==> src/rtl/mouse_master_sm.sv <==
// PS/2 mouse link sequencer: power-up command sequence (reset, self-test,
// device ID, enable streaming) followed by 3-byte movement packet assembly.
// All outputs are registered; a single shared counter provides the power-up
// delay and the per-byte reply timeout.
module mouse_master_sm #(
    parameter int POWERUP_DELAY = 500000,
    parameter int REPLY_TIMEOUT = 5000000
) (
    input  logic       CLK,
    input  logic       RESET,
    output logic       SEND_BYTE,
    output logic [7:0] BYTE_TO_SEND,
    input  logic       BYTE_SENT,
    output logic       READ_ENABLE,
    input  logic [7:0] BYTE_READ,
    input  logic [1:0] BYTE_ERROR_CODE,
    input  logic       BYTE_READY,
    output logic [7:0] MOUSE_STATUS,
    output logic [7:0] MOUSE_DX,
    output logic [7:0] MOUSE_DY,
    output logic       SEND_INTERRUPT,
    output logic       INIT_DONE
);

    localparam int CNT_W = 32;
    localparam logic [CNT_W-1:0] POWERUP_LAST = CNT_W'(POWERUP_DELAY - 1);
    localparam logic [CNT_W-1:0] TIMEOUT_LAST = CNT_W'(REPLY_TIMEOUT - 1);

    localparam logic [7:0] CMD_RESET    = 8'hFF;
    localparam logic [7:0] CMD_ENABLE   = 8'hF4;
    localparam logic [7:0] REPLY_ACK    = 8'hFA;
    localparam logic [7:0] REPLY_PASSED = 8'hAA;
    localparam logic [7:0] REPLY_ID     = 8'h00;

    typedef enum logic [3:0] {
        POWERUP,
        TX_RESET,
        WAIT_TX_RESET,
        WAIT_ACK1,
        WAIT_SELFTEST,
        WAIT_ID,
        TX_ENABLE,
        WAIT_TX_ENABLE,
        WAIT_ACK2,
        PKT_B0,
        PKT_B1,
        PKT_B2,
        EMIT
    } state_t;

    state_t           r_state;
    state_t           w_next_state;
    logic [CNT_W-1:0] r_cnt;
    logic             w_count_en;
    logic             w_timeout;
    logic             w_good;

    logic       r_send_byte;
    logic [7:0] r_byte_to_send;
    logic       r_read_enable;
    logic       r_init_done;
    logic       r_send_interrupt;
    logic [7:0] r_status_lat;
    logic [7:0] r_dx_lat;
    logic [7:0] r_mouse_status;
    logic [7:0] r_mouse_dx;
    logic [7:0] r_mouse_dy;

    // Receiver is enabled in every state that expects a byte, plus EMIT.
    function automatic logic rd_en(input state_t s);
        case (s)
            WAIT_ACK1, WAIT_SELFTEST, WAIT_ID, WAIT_ACK2,
            PKT_B0, PKT_B1, PKT_B2, EMIT: rd_en = 1'b1;
            default:                      rd_en = 1'b0;
        endcase
    endfunction

    // Streaming is established once the final ACK has been seen.
    function automatic logic streaming(input state_t s);
        case (s)
            PKT_B0, PKT_B1, PKT_B2, EMIT: streaming = 1'b1;
            default:                      streaming = 1'b0;
        endcase
    endfunction

    assign w_good    = BYTE_READY && (BYTE_ERROR_CODE == 2'b00);
    assign w_timeout = (r_cnt == TIMEOUT_LAST);

    // State register.
    always_ff @(posedge CLK) begin
        if (RESET) begin
            r_state <= POWERUP;
        end else begin
            r_state <= w_next_state;
        end
    end

    // Next-state logic; a received byte always takes priority over the timeout.
    always_comb begin
        w_next_state = r_state;
        w_count_en   = 1'b0;
        case (r_state)
            POWERUP: begin
                w_count_en = 1'b1;
                if (r_cnt == POWERUP_LAST) w_next_state = TX_RESET;
            end
            TX_RESET:       w_next_state = WAIT_TX_RESET;
            WAIT_TX_RESET:  if (BYTE_SENT) w_next_state = WAIT_ACK1;
            WAIT_ACK1, WAIT_SELFTEST, WAIT_ID, WAIT_ACK2: begin
                w_count_en = !BYTE_READY;
                if (BYTE_READY) begin
                    w_next_state = POWERUP;
                    if (r_state == WAIT_ACK1 && w_good && BYTE_READ == REPLY_ACK)
                        w_next_state = WAIT_SELFTEST;
                    if (r_state == WAIT_SELFTEST && w_good && BYTE_READ == REPLY_PASSED)
                        w_next_state = WAIT_ID;
                    if (r_state == WAIT_ID && w_good && BYTE_READ == REPLY_ID)
                        w_next_state = TX_ENABLE;
                    if (r_state == WAIT_ACK2 && w_good && BYTE_READ == REPLY_ACK)
                        w_next_state = PKT_B0;
                end else if (w_timeout) begin
                    w_next_state = POWERUP;
                end
            end
            TX_ENABLE:      w_next_state = WAIT_TX_ENABLE;
            WAIT_TX_ENABLE: if (BYTE_SENT) w_next_state = WAIT_ACK2;
            PKT_B0:         if (w_good && BYTE_READ[3]) w_next_state = PKT_B1;
            PKT_B1, PKT_B2: begin
                w_count_en = !BYTE_READY;
                if (BYTE_READY) begin
                    if (!w_good)                w_next_state = PKT_B0;
                    else if (r_state == PKT_B1) w_next_state = PKT_B2;
                    else                        w_next_state = EMIT;
                end else if (w_timeout) begin
                    w_next_state = PKT_B0;
                end
            end
            EMIT:           w_next_state = PKT_B0;
            default:        w_next_state = POWERUP;
        endcase
    end

    // Shared delay/timeout counter, cleared whenever the state changes.
    always_ff @(posedge CLK) begin
        if (RESET) begin
            r_cnt <= '0;
        end else if (w_next_state != r_state) begin
            r_cnt <= '0;
        end else if (w_count_en) begin
            r_cnt <= r_cnt + 1'b1;
        end
    end

    // Registered outputs and packet byte latches.
    always_ff @(posedge CLK) begin
        if (RESET) begin
            r_send_byte      <= 1'b0;
            r_byte_to_send   <= 8'h00;
            r_read_enable    <= 1'b0;
            r_init_done      <= 1'b0;
            r_send_interrupt <= 1'b0;
            r_status_lat     <= 8'h00;
            r_dx_lat         <= 8'h00;
            r_mouse_status   <= 8'h00;
            r_mouse_dx       <= 8'h00;
            r_mouse_dy       <= 8'h00;
        end else begin
            r_send_byte      <= (r_state == TX_RESET) || (r_state == TX_ENABLE);
            r_read_enable    <= rd_en(w_next_state);
            r_init_done      <= streaming(w_next_state);
            r_send_interrupt <= (w_next_state == EMIT);
            if (r_state == TX_RESET)  r_byte_to_send <= CMD_RESET;
            if (r_state == TX_ENABLE) r_byte_to_send <= CMD_ENABLE;
            if (r_state == PKT_B0 && w_next_state == PKT_B1) r_status_lat <= BYTE_READ;
            if (r_state == PKT_B1 && w_next_state == PKT_B2) r_dx_lat     <= BYTE_READ;
            if (r_state == PKT_B2 && w_next_state == EMIT) begin
                r_mouse_status <= r_status_lat;
                r_mouse_dx     <= r_dx_lat;
                r_mouse_dy     <= BYTE_READ;
            end
        end
    end

    assign SEND_BYTE      = r_send_byte;
    assign BYTE_TO_SEND   = r_byte_to_send;
    assign READ_ENABLE    = r_read_enable;
    assign INIT_DONE      = r_init_done;
    assign SEND_INTERRUPT = r_send_interrupt;
    assign MOUSE_STATUS   = r_mouse_status;
    assign MOUSE_DX       = r_mouse_dx;
    assign MOUSE_DY       = r_mouse_dy;

endmodule

==> config.mk <==
export PLATFORM = asap7
export DESIGN_NAME = mouse_master_sm
export DESIGN_NICKNAME = d
export VERILOG_FILES = /design/src/rtl/mouse_master_sm.sv
export SDC_FILE = /design/constraint.sdc
export NUM_CORES = 1
export LEC_CHECK = 0
export BUFFER_PORTS_ARGS = -buffer_cell BUFx2_ASAP7_75t_R
export CAP_MARGIN = 25
export CORE_ASPECT_RATIO = 1.4
export CORE_MARGIN = 1
export CORE_UTILIZATION = 35
export CORNER = BC
export CTS_CLUSTER_DIAMETER = 15
export DETAILED_ROUTE_END_ITERATION = 7
export SLEW_MARGIN = 25
export SYNTH_ARGS = -nofsm -noshare
export SYNTH_HDL_FRONTEND = slang
export SYNTH_SLANG_ARGS = --single-unit
==> constraint.sdc <==
# times in ps, capacitances in fF
create_clock -name CLK -period 435 [get_ports CLK]
set_input_delay 43.5 -clock CLK [delete_from_list [all_inputs] [get_ports CLK]]
set_output_delay 43.5 -clock CLK [all_outputs]
set_load 1 [all_outputs]
==> results of run 1 <==
-- metrics by stage --
step | power, mW | area, um2
2_1_floorplan | 0.3085 | 60.68
3_3_place_gp | 0.3140 | 65.14
3_5_place_dp | 0.3140 | 65.14
4_1_cts | 0.5978 | 68.12
5_1_grt | 0.6063 | 68.12
6_report | 0.5942 | 68.12
-- final timing paths --
path	start	cells after the start	slack [ps]	endpoint
max	r_state[3]	8	94	r_cnt[20]
min	RESET	2	7	READ_ENABLE
max reg2reg	r_state[3]	8	94	r_cnt[20]
min reg2reg	r_status_lat[3]	1	39	r_status_lat[3]
-- critical path: cells and delay by family, from the launching register on --
kind	cells	cell delay, ps
AOI/OAI and AO/OA	2	68
xor gates and xnor gates	1	27
DFF	1	75
and+or+nand+nor	4	128
buffers and inverters	1	29
-- per-layer routing --
layer / up-vias / share of wire [%] / GRT usage [%] / wire length [um]
M7: - / 0 / 0 / 0
M6: 0 / 0 / 0 / 0
M5: 0 / 2.8 / 1.826 / 33
M4: 36 / 5.3 / 1.589 / 62
M3: 168 / 53 / 13.66 / 616
M2: 2247 / 38 / 12.79 / 446
M1: 1689 / - / - / -
-- state kept, by name, summed over array words and instances (netlist names), 2 cells and up --
register and count:
MOUSE_DY 8, r_status_lat 8, MOUSE_STATUS 8, r_state 4
MOUSE_DX 8, BYTE_TO_SEND 2, r_dx_lat 8, r_cnt 32
-- cells by family after synthesis --
kind of cell,Yosys count,share of synthesized area (%)
AO/OA/AOI/OAI,88,16.41
XOR/XNOR,24,6.343
buffers and inverters,85,8.049
flip-flops,82,39.40
AND/OR/NAND/NOR,195,29.79
-- cell usage after synthesis, drive strengths merged --
cell type  instances  share of area (%)
OA22               1               0.24
OR2               14                2.0
OR3               26                3.8
AND5               5               0.96
AND2              33                4.9
AND4              12                2.0
AO221              1               0.24
AOI21              6                1.2
AND3              23                3.3
XNOR2              3               0.79
NOR2              12                1.7
AOI211             1               0.29
INV               49                3.6
NAND2             42                6.1
OAI21             11                2.1
NOR3               1               0.26
OA21              11                1.9
OR5               10                1.9
OAI22              1               0.24
DFFHQN            82                 39
OA211             42                8.1
XOR2              21                5.6
OA33               1               0.24
OR4               17                2.9
AO32               2               0.38
BUF               36                4.4
AO21              11                1.6
-- final cells by class --
type	instances	area [um2]
Fill cell	827	102.3
Multi-Input combinational cell	307	31.89
Sequential cell	82	23.91
Timing Repair Buffer	52	3.835
Tap cell	114	3.324
Clock buffer	13	2.668
Inverter	49	2.187
Clock inverter	3	0.3062
-- power by group --
part / total [mW] / internal (mW) / switching (mW)
Sequential: 0.284 / 0.283 / 0.00113
Clock: 0.292 / 0.177 / 0.115
Combinational: 0.0181 / 0.00621 / 0.0118
==> impl_results.md, run 1 <==
* Final Skew at 4.718 ps
* Setup TNS at 0 ps
* Placed Cells at 604
* Slowest CP cell: DFFHQNx1
* Congestion Overflow GR at 0
* RSZ-0062 raised after global routing: false
* Crit end category: register
* Syn Area/Cell at 0.1280 um2
* Worst-skew pair later-pin latency at 50 ps
* H-tree Lvls at 3
* Worst Tran Pin Value at 171.0 ps
* CTS max path bufs at 2
* Max Cap Viol at 0
* Critical path startpoint category: register
* Setup violators final at 0
* PnR worst setup slack at 94.13 ps
* First-pass GRT wire length at 1888 um
* Critical Path RT at 476 ps
* Total track usage at 6.194%
* Sequential share of the synthesized area at 39.40%
* Critical path class: register to register
* Commonest non-fill, non-tap cell in the layout: DFFHQNx1
* Setup bufs post-CTS at 0
* Pleak at 46.10 nW
* Critical path fanouts, max at 15
* Total die area at 230.8 um2
* Ant diodes at 0
* Standard-cell row count at 57
* PwrDens at 8723 mW/mm2
* Final core area utilization at 39.98%
* Pin count of the biggest net entering global routing at 45
* TritonCTS Sinks at 82
* Die width at 13.13 um
* Net count, final at 515
* Fmax at 2934 MHz
* Initial core utilization at 35.62%
* Fin. max-slew vios at 0
* Hold WS at 7.477 ps
* CTS tree: built
* VDD IR max at 0.004683 V
* Ys Warns at 1
* Status: completed
* Syn Nets at 488
* Fin. Hold Viols at 0
* DRC viols at 0
* Num CTS Buffers at 9
* # hold bufs at CTS at 0
* Drt wl/cell at 1.869 um
* Routed vias/inst at 6.677
* Mapped Cells at 474
* Gp weighted congestion at 0.5261
* Clock slew at reported path FFs at 23 ps
* PostCTS Resize Cnt at 0
* Final min period at 340.9 ps
* Share of cells above drive strength 1 at 39.13%
* Period utilization at 78.36%
* DP HPWL at 847.6 um
* Core ar. at 170.4 um2
* Slew HR at 46.57%
* Fin cells at 620
* Layout Area Growth over Synthesis at 12.25%
* Synth cell types at 33
* Final WL at 1159 um
* Register bit count reported by yosys at 82
* Post-place setup slack at 97.92 ps
* Port Buf Inserts at 49
* Die height at 17.58 um
* WP data arrival at 381 ps
* IO Count at 50
* Crit-path cells: INVx2 > OA211x2 > OA33x2 > OR3x2 > OR4x2 > OR5x1 > XOR2x2 > AND2x4
* Hold Path Class: input pin to register
* Worst path max stage delay at 76 ps
* Root buffer cell: BUFx4
* Most frequent cells in the layout: DFFHQNx1, BUFx2, INVx1, OA211x2, NAND2x1
* Post-Syn Area at 60.68 um2
* Vias in the first global route at 3866
* DR pass1 iterations at 3
* DR vias at 4140
* DRT antenna net count at 0
* DR iter-0 viols at 131
Power figures use the tool's default switching activity.
==> run 2: changes to the inputs <==
--- a/config.mk
+++ b/config.mk
@@ -5,6 +5,7 @@
 export SDC_FILE = /design/constraint.sdc
 export NUM_CORES = 1
 export LEC_CHECK = 0
+export ABC_AREA = 1
 export BUFFER_PORTS_ARGS = -buffer_cell BUFx2_ASAP7_75t_R
 export CAP_MARGIN = 25
 export CORE_ASPECT_RATIO = 1.4
==> constraint.sdc (replaced) <==
# times in ps, capacitances in fF
create_clock -name CLK -period 320 [get_ports CLK]
set_input_delay 32 -clock CLK [delete_from_list [all_inputs] [get_ports CLK]]
set_output_delay 32 -clock CLK [all_outputs]
set_load 1 [all_outputs]
==> run 2 against run 1 <==
  * Design area increased by 34%
  * Clock-buffer cell count unchanged
  * Critical path depth increased by 2
  * Sequential share of layout area decreased by 9.0 points
  * First-iteration DRC count increased by 0.76%
==> impl_results.md, run 2 <==
* Gate power share at 6.3% (+3.3 points)
* Ys Warns at 1 (unchanged)
* Drt wl/cell at 1.809 um (-3.2%)
* Num CTS Buffers at 9 (unchanged)
* Final instance area at 91.43 um2 (+34%)
* RR Startpoint: r_state[1]
* IO Count at 50 (unchanged)
* Reg2Reg Depth at 10 (+2)
* Layout Area Growth over Synthesis at 8.382%
* Core ar. at 236.4 um2 (+39%)
* Die width at 15.12 um (+15%)
* Placed cell area at 89.77 um2 (+38%)
* Top cells by instance count after synthesis: INVx1, NAND2x1, DFFHQNx1, NOR2x1, OA21x2
* Adder-cell share of the synthesized area at 0% (unchanged)
* Post-synthesis simple-gate area fraction at 40.53% (+11 points)
* Commonest non-fill, non-tap cell in the layout: INVx1
* Worst Tran Pin Value at 89.51 ps (-81.46 ps)
* Sw frac at 24.80% (+3.2 points)
* VDD IR max at 0.002033 V (-57%)
* Top cells by area, synth: DFFHQNx1, NOR3x2, NAND2x1, NOR2x1, INVx1
* Net count, final at 707 (+37%)
* Total track usage at 6.243% (+0.049 points)
* Critical path fanouts, max at 17 (+2)
* Hold Crit Start: BYTE_READ[6]
* Flop pwr share at 57.9% (+10 points)
* Post-Syn Area at 84.36 um2 (+39%)
* Syn Area/Cell at 0.1304 um2 (+1.8%)
* Die height at 20.37 um (+16%)
* Main combinational cell family by area after synthesis: simple AND/OR/NAND/NOR gates
* Final WL at 1503 um (+30%)
* Reg area at 23.91 um2 (unchanged)
* Period utilization at 88.31% (+9.9 points)
* # fillers at 1169 (+41%)
* Pleak at 57.37 nW (+24%)
* Hold Path Class: input pin to register
* Fin. Hold Viols at 0 (unchanged)
* Final Skew at 4.338 ps (-0.3797 ps)
* DP HPWL at 1197 um (+41%)
* Mapped Cells at 647 (+36%)
* Net Sw Power at 0.1660 mW (+30%)
* Area occupied by multi-input gates at 51.39 um2 (+61%)
* Setup TNS at 0 ps (unchanged)
* TritonCTS Sinks at 82 (unchanged)
* Synth top area share at 28.34% (-11 points)
* CTS tree: built
* Setup violators final at 0 (unchanged)
* Total die area at 308.0 um2 (+33%)
* Top FF cell, synth: DFFHQNx1
* DR iter-0 viols at 132 (+0.76%)
* Hold Crit Depth at 2 (unchanged)
* Vias in the first global route at 4834 (+25%)
* Congestion Overflow GR at 0 (unchanged)
* # hold bufs at CTS at 1 (+1)
* Largest register by flop count: r_cnt
* Worst R2R Setup Slack at 37 ps (-57 ps)
* Register bit count reported by yosys at 82 (unchanged)
* DR vias at 5029 (+21%)
* Total chip power at 0.6696 mW (+13%)
* Worst-skew pair later-pin latency at 50 ps (about the same)
* Port Buf Inserts at 49 (unchanged)
* WP data arrival at 321 ps (-61 ps)
* Max reg flops at 32 (unchanged)
* PwrDens at 7323 mW/mm2 (-16%)
* Crit end category: register
* Int Power at 0.5035 mW (+8.0%)
* Pin count of the biggest net entering global routing at 44 (-2.2%)
* Most frequent cells in the layout: INVx1, NAND2x1, DFFHQNx1, NOR2x1, BUFx2
* RSZ-0062 raised after global routing: false
* Slew HR at 72.03% (+25 points)
* Share of flip-flops with an asynchronous set or reset at 0% (unchanged)
* DRC viols at 0 (unchanged)
* Fin. max-slew vios at 0 (unchanged)
* Clock slew at reported path FFs at 21 ps (-2 ps)
* Critical path class: register to register
* WHS Endpoint: r_dx_lat[6]
* Initial core utilization at 35.69% (+0.067 points)
* Xor and xnor area share after synthesis at 4.563% (-1.8 points)
* Top-count cell post-synth: INVx1
* Routed vias/inst at 6.052 (-9.4%)
* Syn Nets at 661 (+35%)
* Final min period at 282.6 ps (-58.29 ps)
* Status: completed
* Compound-Gate Fraction of Synth Area at 15.83% (-0.58 points)
* Clk pwr share at 35.8% (-13 points)
* PostCTS Resize Cnt at 0 (unchanged)
* Critical Path RT at 358 ps (-117 ps)
* DRT antenna net count at 0 (unchanged)
* H-tree Lvls at 3 (unchanged)
* Final core area utilization at 38.68% (-1.3 points)
* Ant diodes at 0 (unchanged)
* Crit Reg-Reg Endpoint: r_cnt[29]
* Synth cell types at 33 (unchanged)
* Sequential share of the synthesized area at 28.34% (-11 points)
* Critical path startpoint category: register
* Standard-cell row count at 67 (+18%)
* Max Cap Viol at 0 (unchanged)
* Setup bufs post-CTS at 0 (unchanged)
* Root buffer cell: BUFx4
* Share of cells above drive strength 1 at 36.73% (-2.4 points)
* Fmax at 3539 MHz (+21%)
* Gp weighted congestion at 0.5281 (+0.38%)
* First-pass GRT wire length at 2431 um (+29%)
* Synth area leader: DFFHQNx1
* DR pass1 iterations at 3 (unchanged)
* CTS max path bufs at 2 (unchanged)
==> run 2: power groups by stage <==
stage | registers [mW] | logic (mW) | clock network (mW)
2_1_floorplan | 0.403 | 0.0357 | 0
3_3_place_gp | 0.403 | 0.0419 | 0
3_5_place_dp | 0.403 | 0.0418 | 0
4_1_cts | 0.388 | 0.0422 | 0.244
5_1_grt | 0.387 | 0.0440 | 0.256
6_report | 0.388 | 0.0420 | 0.240
==> run 2: worst max-delay path by stage <==
stage | startpoint | endpoint | slack, ps | cells past startpoint
2_1_floorplan | r_cnt[18] | r_cnt[0] | 66 | 12
3_3_place_gp | r_state[1] | r_cnt[16] | 38 | 10
3_5_place_dp | r_state[1] | r_cnt[16] | 38 | 10
4_1_cts | r_state[1] | r_cnt[5] | 40 | 8
5_1_grt | r_state[1] | r_cnt[29] | 27 | 10
6_report | r_state[1] | r_cnt[29] | 37 | 10
==> run 2: cell families after synthesis <==
kind of cell | count (synthesis)
compound gates | 122
xor+xnor | 24
buf+inv | 147
flops | 82
simple gates | 272
==> run 2: worst max-delay path, cell delays in order, from the launching register on <==
cell and delay (ps):
DFFHQNx1 70, NOR2x1 29, NAND2x1 16, NAND3x2 24, OAI21x1 13, AOI21x1 19, INVx1 13, AOI21x1 12
OAI21x1 13, BUFx6f 24, NOR3x2 13
==> run 2: final cells by class <==
type	instances	area share [%]
Clock buffer	13	1.499
Tap cell	134	4.274
Clock inverter	2	0.1595
Sequential cell	82	26.15
Inverter	118	6.076
Timing Repair Buffer	64	5.629
Multi-Input combinational cell	418	56.21
==> run 2: per-layer routing <==
| layer | global-route usage, % | vias up | routed length [um] |
|---|---|---|---|
| M7 | 0 | - | 0 |
| M6 | 0 | 0 | 0 |
| M5 | 1.580 | 0 | 33 |
| M4 | 1.606 | 35 | 67 |
| M3 | 14.30 | 138 | 840 |
| M2 | 12.43 | 2748 | 561 |
| M1 | - | 2108 | - |
==> run 2: stage by stage <==
step | std cells | setup slack [ps] | hold slack (ps)
floorplan | 647 | 66.17 | 37.57
global placement | 814 | 38.28 | 45.80
detailed placement | 814 | 38.10 | 45.88
CTS | 830 | 39.73 | 1.106
global route | 831 | 27.01 | 0.3149
finish | 831 | 37.42 | 2.936
